## config.mk

```make
export PLATFORM = asap7
export DESIGN_NAME = if_id_buffer
export DESIGN_NICKNAME = d
export VERILOG_FILES = /design/src/rtl/if_id_buffer_pkg.sv /design/src/rtl/if_id_buffer.sv
export SDC_FILE = /design/constraint.sdc
export NUM_CORES = 1
export LEC_CHECK = 0
export BUFFER_PORTS_ARGS = -buffer_cell BUFx4_ASAP7_75t_R
export CAP_MARGIN = 20
export CORE_ASPECT_RATIO = 1.4
export CORE_MARGIN = 1
export CORE_UTILIZATION = 50
export CORNER = BC
export DETAILED_ROUTE_END_ITERATION = 7
export MAX_ROUTING_LAYER = M5
export PLACE_DENSITY_LB_ADDON = 0.12
export SLEW_MARGIN = 20
export SYNTH_ARGS = -nofsm -noshare
export SYNTH_HDL_FRONTEND = slang
export SYNTH_SLANG_ARGS = --single-unit
```

## constraint.sdc

```tcl
# times in ps, capacitances in fF
create_clock -name clk -period 190 [get_ports clk]
set_clock_uncertainty 10 [all_clocks]
set_input_delay 9.5 -clock clk [delete_from_list [all_inputs] [get_ports clk]]
set_output_delay 9.5 -clock clk [all_outputs]
set_load 2 [all_outputs]
```

## src/rtl/if_id_buffer_pkg.sv

```systemverilog
// Shared IF/ID types: the buffered word layout and the NOP driven when empty.
package if_id_buffer_pkg;

  localparam int INSTR_W  = 32;
  localparam int BUNDLE_W = 26;

  // ori $zero,$zero,0 -- architecturally a no-op, shown to decode when empty
  localparam logic [INSTR_W-1:0] NOP_INSTR = 32'h3400_0000;

  typedef struct packed {
    logic [INSTR_W-1:0]  instr;
    logic [BUNDLE_W-1:0] bundle;
    logic [INSTR_W-1:0]  pc_seq;
  } if_id_word_t;

endpackage

```

## src/rtl/if_id_buffer.sv

```systemverilog
// Two-entry IF/ID skid buffer: head slot feeds decode, skid slot absorbs one
// extra fetched word while decode stalls. Flush drops everything held.
module if_id_buffer #(
  parameter int DATA_W      = 32,
  parameter int BUNDLE_W    = 26,
  parameter int STALL_CNT_W = 16
) (
  input  logic                   clk,
  input  logic                   reset,
  input  logic [DATA_W-1:0]      instr_in,
  input  logic [BUNDLE_W-1:0]    bundle_in,
  input  logic [DATA_W-1:0]      pc_seq_in,
  input  logic                   in_valid,
  output logic                   in_ready,
  input  logic                   flush,
  output logic [DATA_W-1:0]      instruction_out,
  output logic [BUNDLE_W-1:0]    bundle_out,
  output logic [DATA_W-1:0]      pc_seq_out,
  output logic                   out_valid,
  input  logic                   out_ready,
  output logic [STALL_CNT_W-1:0] stall_count
);

  import if_id_buffer_pkg::*;

  if_id_word_t head_q, head_d;
  if_id_word_t skid_q, skid_d;
  logic        head_vld_q, head_vld_d;
  logic        skid_vld_q, skid_vld_d;
  logic [STALL_CNT_W-1:0] stall_cnt_q, stall_cnt_d;

  logic        push;
  logic        pop;
  if_id_word_t in_word;

  // Skid is only ever filled behind a valid head, so count==2 means both valid.
  assign in_ready = !(head_vld_q && skid_vld_q);
  assign push     = in_valid && in_ready;
  assign pop      = head_vld_q && out_ready;

  assign in_word.instr  = instr_in;
  assign in_word.bundle = bundle_in;
  assign in_word.pc_seq = pc_seq_in;

  // Outputs come straight from registered state; empty shows NOP / zeros.
  assign out_valid       = head_vld_q;
  assign instruction_out = head_vld_q ? head_q.instr  : NOP_INSTR;
  assign bundle_out      = head_vld_q ? head_q.bundle : '0;
  assign pc_seq_out      = head_vld_q ? head_q.pc_seq : '0;
  assign stall_count     = stall_cnt_q;

  // Next-state for slot contents, slot valids and the saturating stall counter.
  always_comb begin
    head_d      = head_q;
    skid_d      = skid_q;
    head_vld_d  = head_vld_q;
    skid_vld_d  = skid_vld_q;
    stall_cnt_d = stall_cnt_q;

    if (flush) begin
      // A concurrent pop counts as done and a concurrent push is dropped.
      head_vld_d = 1'b0;
      skid_vld_d = 1'b0;
    end else begin
      if (pop) begin
        if (skid_vld_q) begin
          head_d     = skid_q;
          head_vld_d = 1'b1;
          skid_vld_d = 1'b0;
        end else begin
          head_vld_d = 1'b0;
        end
      end
      if (push) begin
        // Head takes the word if it is free now or vacated by this pop.
        if (!head_vld_q || (pop && !skid_vld_q)) begin
          head_d     = in_word;
          head_vld_d = 1'b1;
        end else begin
          skid_d     = in_word;
          skid_vld_d = 1'b1;
        end
      end
    end

    // Stall statistic survives flush; only reset clears it.
    if (head_vld_q && !out_ready && (stall_cnt_q != {STALL_CNT_W{1'b1}}))
      stall_cnt_d = stall_cnt_q + {{(STALL_CNT_W-1){1'b0}}, 1'b1};
  end

  // Control state: slot valids and stall counter, cleared by reset.
  always_ff @(posedge clk) begin
    if (reset) begin
      head_vld_q  <= 1'b0;
      skid_vld_q  <= 1'b0;
      stall_cnt_q <= '0;
    end else begin
      head_vld_q  <= head_vld_d;
      skid_vld_q  <= skid_vld_d;
      stall_cnt_q <= stall_cnt_d;
    end
  end

  // Slot payloads: no reset needed, outputs are masked by the valid bits.
  always_ff @(posedge clk) begin
    head_q <= head_d;
    skid_q <= skid_d;
  end

endmodule
```

==> results of run 1 <==
-- path summary, 6_finish.rpt --
| check | startpoint | end | slack (ps) | depth (start not counted) |
|---|---|---|---|---|
| worst max-delay path | flush | head_q[5] | -53 | 5 |
| worst min register to register | head_q[35] | head_q[35] | 26 | 1 |
| worst max register to register | out_valid | skid_q[55] | -35 | 9 |
| worst min-delay path | flush | head_q[54] | 1 | 5 |
-- stage by stage --
step           area [µm²]  TNS (ps)   util  instances
2_1_floorplan         128     -1.03      -        931
3_3_place_gp          153      -125  0.607       1241
3_5_place_dp          153      -165  0.607       1241
4_1_cts               193     -4656  0.767       1578
5_1_grt               207     -8135  0.823       1710
6_report              207     -7696  0.823       1710
-- layer usage --
metal	global-route usage	vias to the layer above
M7	-	-
M3	0.284	1022
M4	0.0311	153
M2	0.279	6371
M5	0.0357	0
M1	-	4565
M6	-	0
-- logic make-up (layout without fill, tap and decap cells) --
| family | Yosys count | in the layout | share of synthesized area |
|---|---|---|---|
| AO/OA/AOI/OAI | 300 | 302 | 0.293 |
| AND/OR/NAND/NOR | 225 | 225 | 0.158 |
| flip-flops | 198 | 198 | 0.451 |
| buffers and inverters | 208 | 847 | 0.0987 |
-- critical path, stage by stage --
cell and delay [ps]:
BUFx2 11, BUFx4 18, BUFx2 16, BUFx24 22
OAI22x1 58
-- cell usage after synthesis, types with 4 or more instances --
cell and number:
INVx1 112, NOR2x1 186, OA33x2 90, AO21x2 10, OA21x2 7, DFFHQNx1 198, AO21x1 87, AOI21x1 7
OR3x1 6, BUFx2 61, OR2x2 4, BUFx3 33, NOR3x1 4, OAI22x1 90, OA211x2 5, NAND2x1 9
OR4x1 9
-- flip-flops by register name (all words and copies together) (netlist names) --
| register | flops |
|---|---|
| head_q | 90 |
| out_valid | 1 |
| skid_q | 90 |
| skid_vld_q | 1 |
| stall_count | 16 |
-- layout make-up --
| class | instances | area share |
|---|---|---|
| repair buffers | 705 | 0.348 |
| multi-input cells | 527 | 0.298 |
| flip-flops and latches | 198 | 0.279 |
| clock buffers | 25 | 0.0279 |
| inverters | 112 | 0.0243 |
| well taps | 138 | 0.0194 |
| clock inverters | 5 | 0.00331 |
-- timing repair --
| action | CTS | global route |
|---|---|---|
| resized for setup | 258 | 97 |
| endpoints found under the hold margin | 198 | 115 |
| cloned | 31 | 9 |
| setup buffers | 12 | 7 |
| pin swaps | 5 | 20 |
| hold buffers | 264 | 118 |
| setup endpoints to repair | 200 | 280 |
-- power breakdown --
part	total [W]	switching [W]	internal, W
Sequential	0.00231	0.000274	0.00203
Clock	0.00149	0.000605	0.000884
Combinational	0.00110	0.000423	0.000672
==> run summary, run 1 <==
Final setup viols: 287
Clock net sink count: 198
Count of state elements after synthesis: 198
Max layer used: M5
Core box area: 252 µm²
Crit. End Element: flip-flop
Tcrit/Tclk final: 1.28
Leading area contributor after synthesis: DFFHQNx1
Layout Nets: 1656
Worst vdd ir: 10500 µV
DR WL/cell: 2.30 µm
RSZ-0062 raised after global routing: true
Worst-path fanout max: 91
CTS tree: built
CP Launch Type: primary input
Ports: 203
Register area: 57.8 µm²
Max Clk Rate: 4110 MHz
1st-iter DRT viols: 363
Max-slew headroom: -0.445
Status: complete, but fails checks
WP data arrival: 279 ps
Routability cong.: 0.587
Pre-CTS setup slack: -6.10 ps
Syn Std Cell Area: 128 µm²
Die Ht: 20.9 µm
Final-report max-slew violation count: 64
Clk Latency, worst-skew pair: 64 ps
Commonest non-fill, non-tap cells in the layout: BUFx2, DFFHQNx1, BUFx4, NOR2x1, INVx1
Post-route ant nets: 0
WL final: 3930 µm
Crit Path Class: primary input to flip-flop
Tot Pwr: 0.00489 W
Power Density: 23600 nW/µm²
M3 WL: 2100 µm
Fin crit period: 243 ps
CTS root buf: BUFx4
Top cells by area, synth: DFFHQNx1, NOR2x1, OA33x2, OAI22x1, AO21x1
Detail Placement HPWL: 1920 µm
Synth Area per Inst: 0.138 µm²
Worst Hold Class: primary input to flip-flop
Leakage power: 141 nW
Synth warn: 1
Vias per std cell: 7.08
Ys flop type: DFFHQNx1
Routed via count: 12100
Proportion of layout cells with a drive suffix above 1: 0.587
Initial core utilization: 0.509
Std cell rows: 69
ANT cells: 0
Post-synth ARST share: 0
Actual slew at the worst max-slew pin: 463 ps
Clock Pin Slew Worst Setup and Hold Paths: 13 ps
Area of the die: 325 µm²
Commonest non-fill, non-tap cell in the layout: BUFx2
Area Overhead vs Synth: 61.5%
Final Hold Viols: 0
Total GRT Usage: 0.169
Vias in the first global route: 11000
Port bufs: 202
Synth Instances: 931
Wire length on M2: 1280 µm
Pre-antenna DRT Iters: 4
CP required: 225 ps
Max Buffers Root-to-Sink: 2
Setup WS post-layout: -53.3 ps
Syn Nets: 1026
Count of cell types in the netlist: 24
First-pass GRT wire length: 5500 µm
Failing checks: slew limit, setup timing
H-tree levels: 4
CTS buffer count: 17
Part of the Yosys area used for sequential elements: 0.451
FILL cells: 932
WHS: 1.28 ps
Area of the multi-input gates: 61.7 µm²
Die W: 15.5 µm
DRC: 0
GRT overflow: 0
Largest net degree at the start of global routing: 92
M4 Wirelength: 429 µm
Maxcap violations: 0
Synth top area share: 0.451
Note: power is estimated with default switching activity, not from simulation.
==> inputs of run 2 (changes only) <==
--- a/config.mk
+++ b/config.mk
@@ -14,2 +14,4 @@
 export DETAILED_ROUTE_END_ITERATION = 7
+export GPL_TIMING_DRIVEN = 1
+export HOLD_SLACK_MARGIN = 10.0
 export MAX_ROUTING_LAYER = M5
==> constraint.sdc (replaced) <==
# times in ps, capacitances in fF
create_clock -name clk -period 190 [get_ports clk]
set_clock_uncertainty 10 [all_clocks]
set_input_delay 28.5 -clock clk [delete_from_list [all_inputs] [get_ports clk]]
set_output_delay 28.5 -clock clk [all_outputs]
set_load 2 [all_outputs]
==> run summary, run 2 (synthesis results as in run 1) <==
WP data arrival: 212 ps (was 279 ps)
Clock net sink count: 198 (unchanged)
FF-to-FF End: head_q[15] (was skid_q[55])
Worst Hold Path Cells: 4 (was 5)
Critical-path cell list: BUFx12f, BUFx6f, NOR2x1, BUFx4 (was BUFx2, BUFx4, BUFx2, BUFx24, OAI22x1)
Power Density: 23800 nW/µm² (was 23600 nW/µm²)
Post-Route Utilization: 0.835 (was 0.823)
RSZ-0062 raised after global routing: true (unchanged)
Port bufs: 202 (unchanged)
Hold_sp: flush (unchanged)
CP required: 152 ps (was 225 ps)
M3 WL: 2050 µm (was 2100 µm)
Clock Pin Slew Worst Setup and Hold Paths: 16 ps (was 13 ps)
Die W: 15.5 µm (unchanged)
R2R cell count: 9 (unchanged)
Maxcap violations: 0 (unchanged)
Max-slew headroom: 0.501 (was -0.445)
Worst-path fanout max: 23 (was 91)
Fin crit period: 250 ps (was 243 ps)
Crit Path Class: flip-flop to output pin (was primary input to flip-flop)
Tot Pwr: 0.00501 W (was 0.00489 W)
Vias per std cell: 7.08 (about the same)
Max Clk Rate: 4000 MHz (was 4110 MHz)
Detail Placement HPWL: 1940 µm (was 1920 µm)
Wire length on M2: 1230 µm (was 1280 µm)
Core box area: 252 µm² (unchanged)
Final Non-Filler Cells: 1704 (was 1710)
Pre-CTS setup slack: -12.4 ps (was -6.10 ps)
Switch share: 0.265 (was 0.266)
Crit. End Element: output pin (was flip-flop)
Routed via count: 12100 (about the same)
Post-route ant nets: 0 (unchanged)
Comb pwr share: 0.224 (about the same)
First-pass GRT wire length: 5260 µm (was 5500 µm)
Initial core utilization: 0.509 (unchanged)
WL final: 3810 µm (was 3930 µm)
Clock group share of total power: 0.305 (was 0.304)
R2r setup slk: -45 ps (was -35 ps)
Tcrit/Tclk final: 1.32 (was 1.28)
Area of the die: 325 µm² (unchanged)
Leakage power: 146 nW (was 141 nW)
Area Overhead vs Synth: 63.9% (was 61.5%)
Max stage delay cell, worst path: DFFHQNx3 (was OAI22x1)
Setup WS post-layout: -60.1 ps (was -53.3 ps)
H-tree levels: 4 (unchanged)
Vias in the first global route: 10800 (was 11000)
Cell count after placement: 1250 (was 1241)
CP Launch Type: flip-flop (was primary input)
Internal power: 0.00368 W (was 0.00359 W)
DR WL/cell: 2.24 µm (was 2.30 µm)
FILL cells: 956 (was 932)
Hold Path Sink: head_q[63] (was head_q[54])
Worst vdd ir: 10200 µV (was 10500 µV)
Commonest non-fill, non-tap cells in the layout: BUFx2, DFFHQNx1, BUFx4, NOR2x2, INVx1 (was BUFx2, DFFHQNx1, BUFx4, NOR2x1, INVx1)
Total GRT Usage: 0.160 (was 0.169)
Actual slew at the worst max-slew pin: 160 ps (was 463 ps)
Final Hold Viols: 0 (unchanged)
Flop pwr share: 0.471 (was 0.472)
Reg2reg start: out_valid (unchanged)
WHS: 11.8 ps (was 1.28 ps)
Proportion of layout cells with a drive suffix above 1: 0.626 (was 0.587)
Commonest non-fill, non-tap cell in the layout: BUFx2 (unchanged)
Final setup viols: 288 (was 287)
Ports: 203 (unchanged)
Clk Latency, worst-skew pair: 66 ps (was 64 ps)
Final-report max-slew violation count: 0 (was 64)
Failing checks: setup timing (was slew limit, setup timing)
Largest net degree at the start of global routing: 92 (unchanged)
Die Ht: 20.9 µm (unchanged)
Max Buffers Root-to-Sink: 2 (unchanged)
CTS root buf: BUFx4 (unchanged)
Routability cong.: 0.597 (was 0.587)
Worst Hold Class: primary input to flip-flop (unchanged)
GRT overflow: 0 (unchanged)
Pre-antenna DRT Iters: 4 (unchanged)
ANT cells: 0 (unchanged)
Layout Nets: 1648 (was 1656)
Switch Pwr: 0.00133 W (was 0.00130 W)
CTS buffer count: 17 (unchanged)
1st-iter DRT viols: 372 (was 363)
CP peak stage delay: 57 ps (was 58 ps)
DRC: 0 (unchanged)
Status: complete, but fails checks (unchanged)
CTS tree: built (unchanged)
M4 Wirelength: 385 µm (was 429 µm)
Std cell rows: 69 (unchanged)
## run 2: changes by cell type in the layout (fill, tap and decap cells not counted), moves of 6 or more
cell,before,now
INVx2,2,8
NOR2x2,59,114
BUFx4f,7,22
BUFx6f,87,81
BUFx4,142,151
INVx1,109,101
NOR2x1,127,72
BUFx2,384,362
## run 2: how the worst max path moves through the flow
stage | startpoint | end | slack, ps | cells past startpoint
2_1_floorplan | stall_count[4] | stall_count[0] | -1 | 5
3_3_place_gp | out_valid | head_q[72] | -11 | 4
3_5_place_dp | out_valid | head_q[73] | -12 | 4
4_1_cts | out_valid | pc_seq_out[30] | -51 | 4
5_1_grt | out_valid | instruction_out[11] | -65 | 4
6_report | out_valid | instruction_out[11] | -60 | 4
## run 2: metrics by stage
stage / setup TNS, ps / cell area [µm²]
after floorplan: -1.03 / 128
after global placement: -589 / 154
after detailed placement: -834 / 154
after CTS: -8256 / 190
after global routing: -12372 / 210
final: -11173 / 210
## run 2: routing by layer
metal	share of wire	up-vias	GRT usage
M6	0	0	-
M1	-	4547	-
M2	0.32	6389	0.265
M5	0.038	0	0.0398
M4	0.10	152	0.0297
M7	0	-	-
M3	0.54	979	0.264
## run 2: cell type report
class	instances	area, µm²	share of cell area
clock inverter	2	0.146	0.000694
sequential	198	57.8	0.275
tap	138	4.02	0.0192
clock buffer	30	6.34	0.0302
multi-input combinational	526	65.0	0.310
inverter	112	5.15	0.0245
timing repair buffer	698	71.5	0.341
## run 2: timing repair
item | CTS | global route
hold buffers | 263 | 95
pin swaps | 2 | 90
setup buffers | 15 | 29
endpoints found under the setup margin | 269 | 299
cloned | 15 | 15
hold endpoints to repair | 195 | 108
resized for setup | 182 | 208
## run 2: worst max-delay path, delay by kind of cell (launching register included)
kind / cells / cell delay (ps)
AND/OR/NAND/NOR: 1 / 9
flip-flops: 1 / 57
buffers and inverters: 3 / 65
## run 2: power by group through the flow
stage	combinational (W)	sequential (W)	clock, W
final	0.00112	0.00236	0.00153
after global routing	0.00116	0.00237	0.00157
after CTS	0.000982	0.00230	0.00152
after detailed placement	0.000784	0.00232	0
after global placement	0.000777	0.00232	0
after floorplan	0.000603	0.00229	0
==> inputs of run 3 (changes only) <==
CORE_UTILIZATION = 42   (was 50)
GPL_TIMING_DRIVEN = 0   (was 1)
==> run summary, run 3 (synthesis results as in run 1) <==
Status: complete, but fails checks (unchanged)
Failing checks: setup timing (unchanged)
Actual slew at the worst max-slew pin: 51.7 ps (was 160 ps)
Power Density: 22800 nW/µm² (was 23800 nW/µm²)
Routability cong.: 0.579 (was 0.597)
FILL cells: 1431 (was 956)
Port bufs: 201 (was 202)
DRC: 0 (unchanged)
Core box area: 301 µm² (was 252 µm²)
Routed via count: 11700 (was 12100)
Maxcap violations: 0 (unchanged)
RSZ-0062 raised after global routing: true (unchanged)
Commonest non-fill, non-tap cells in the layout: BUFx2, DFFHQNx1, BUFx4, NOR2x1, INVx1 (was BUFx2, DFFHQNx1, BUFx4, NOR2x2, INVx1)
Commonest non-fill, non-tap cell in the layout: BUFx2 (unchanged)
H-tree levels: 4 (unchanged)
Final-report max-slew violation count: 0 (unchanged)
Area of the die: 380 µm² (was 325 µm²)
Critical-path cell list: BUFx3, BUFx6f, BUFx12f, BUFx12f, NOR2x1, BUFx4 (was BUFx12f, BUFx6f, NOR2x1, BUFx4)
Final Hold Viols: 0 (unchanged)
Worst vdd ir: 7810 µV (was 10200 µV)
Pre-antenna DRT Iters: 5 (was 4)
1st-iter DRT viols: 226 (was 372)
Layout Nets: 1690 (was 1648)
Largest net degree at the start of global routing: 17 (was 92)
Initial core utilization: 0.425 (was 0.509)
Worst-path fanout max: 6 (was 23)
Total GRT Usage: 0.150 (was 0.160)
Die W: 16.8 µm (was 15.5 µm)
CP peak stage delay: 36 ps (was 57 ps)
Vias per std cell: 6.64 (was 7.08)
Fin crit period: 234 ps (was 250 ps)
Clock Pin Slew Worst Setup and Hold Paths: 13 ps (was 16 ps)
Clock net sink count: 198 (unchanged)
CTS root buf: BUFx4 (unchanged)
Crit Path Class: flip-flop to output pin (unchanged)
CTS tree: built (unchanged)
Ports: 203 (unchanged)
CTS buffer count: 17 (unchanged)
Worst Hold Class: primary input to flip-flop (unchanged)
Setup WS post-layout: -44.2 ps (was -60.1 ps)
Top cell by count, worst path: BUFx12f
Crit. End Element: output pin (unchanged)
Detail Placement HPWL: 2260 µm (was 1940 µm)
DR WL/cell: 2.14 µm (was 2.24 µm)
Vias in the first global route: 10800 (about the same)
Max-slew headroom: 0.838 (was 0.501)
Dpl cell area: 153 µm² (was 154 µm²)
CP required: 152 ps (about the same)
Tcrit/Tclk final: 1.23 (was 1.32)
Pre-CTS setup slack: -36.8 ps (was -12.4 ps)
Post-Route Utilization: 0.694 (was 0.835)
GRT overflow: 0 (unchanged)
Post-route ant nets: 0 (unchanged)
Proportion of layout cells with a drive suffix above 1: 0.596 (was 0.626)
WP data arrival: 196 ps (was 212 ps)
Cell area after layout: 209 µm² (was 210 µm²)
CP Launch Type: flip-flop (unchanged)
Die Ht: 22.7 µm (was 20.9 µm)
Leakage power: 145 nW (was 146 nW)
Std cell rows: 76 (was 69)
Cell count after placement: 1284 (was 1250)
First-pass GRT wire length: 5560 µm (was 5260 µm)
Max stage delay cell, worst path: DFFHQNx1 (was DFFHQNx3)
ANT cells: 0 (unchanged)
Max Buffers Root-to-Sink: 2 (unchanged)
Final Non-Filler Cells: 1760 (was 1704)
Area Overhead vs Synth: 63.3% (was 63.9%)
WL final: 3760 µm (was 3810 µm)
Tot Pwr: 0.00477 W (was 0.00501 W)
Max Clk Rate: 4270 MHz (was 4000 MHz)
Final setup viols: 274 (was 288)
Clk Latency, worst-skew pair: 65 ps (was 66 ps)
-- run 3: final cells by class --
type                    instances  area, µm²  area share
inverters                     112       5.02      0.0240
plain buffers                  90       14.0      0.0668
clock buffers                  26       5.18      0.0247
repair buffers                650       60.7       0.290
clock inverters                 6      0.758     0.00362
flip-flops and latches        198       57.8       0.276
multi-input cells             526       61.4       0.293
well taps                     152       4.43      0.0212
-- run 3: per-stage QoR --
stage,hold WS (ps),setup TNS (ps)
after global placement,25.5,-1887
final,13.6,-6551
after CTS,-6.79,-6516
after global routing,9.16,-7967
after floorplan,22.1,-1.03
after detailed placement,25.7,-1943
-- run 3: worst paths after layout --
path / slack [ps] / to / cells after the start / startpoint
max reg2reg: -23 / skid_q[54] / 9 / out_valid
max: -44 / bundle_out[2] / 6 / out_valid
min reg2reg: 26 / head_q[9] / 1 / head_q[9]
min: 14 / skid_q[81] / 5 / instr_in[23]
-- run 3: worst max-delay path: cells and delay by family, from the launching register on --
family,cells,cell delay [ps]
flip-flops,1,36
buffers and inverters,5,82
AND/OR/NAND/NOR,1,10
-- run 3: where the power goes --
| group | leakage [nW] | switching [W] | internal (W) |
|---|---|---|---|
| registers | 30.4 | 0.000276 | 0.00203 |
| clock network | 5.29 | 0.000613 | 0.000768 |
| logic | 109 | 0.000399 | 0.000675 |
| total | 145 | 0.00129 | 0.00348 |
-- run 3: layer usage --
| layer | wire [µm] | GRT usage | share of wire |
|---|---|---|---|
| M4 | 286 | 0.0298 | 0.076 |
| M7 | 0 | - | 0 |
| M3 | 1940 | 0.239 | 0.51 |
| M2 | 1410 | 0.253 | 0.38 |
| M6 | 0 | - | 0 |
| M5 | 125 | 0.0371 | 0.033 |
-- run 3: what timing repair did --
item                                   4_1_cts  5_1_grt
cloned                                      27       10
setup endpoints to repair                  279      287
hold buffers                               275       94
gates resized for setup                    273      113
setup buffers                               26       26
pin swaps                                   59       17
endpoints found under the hold margin      195       95
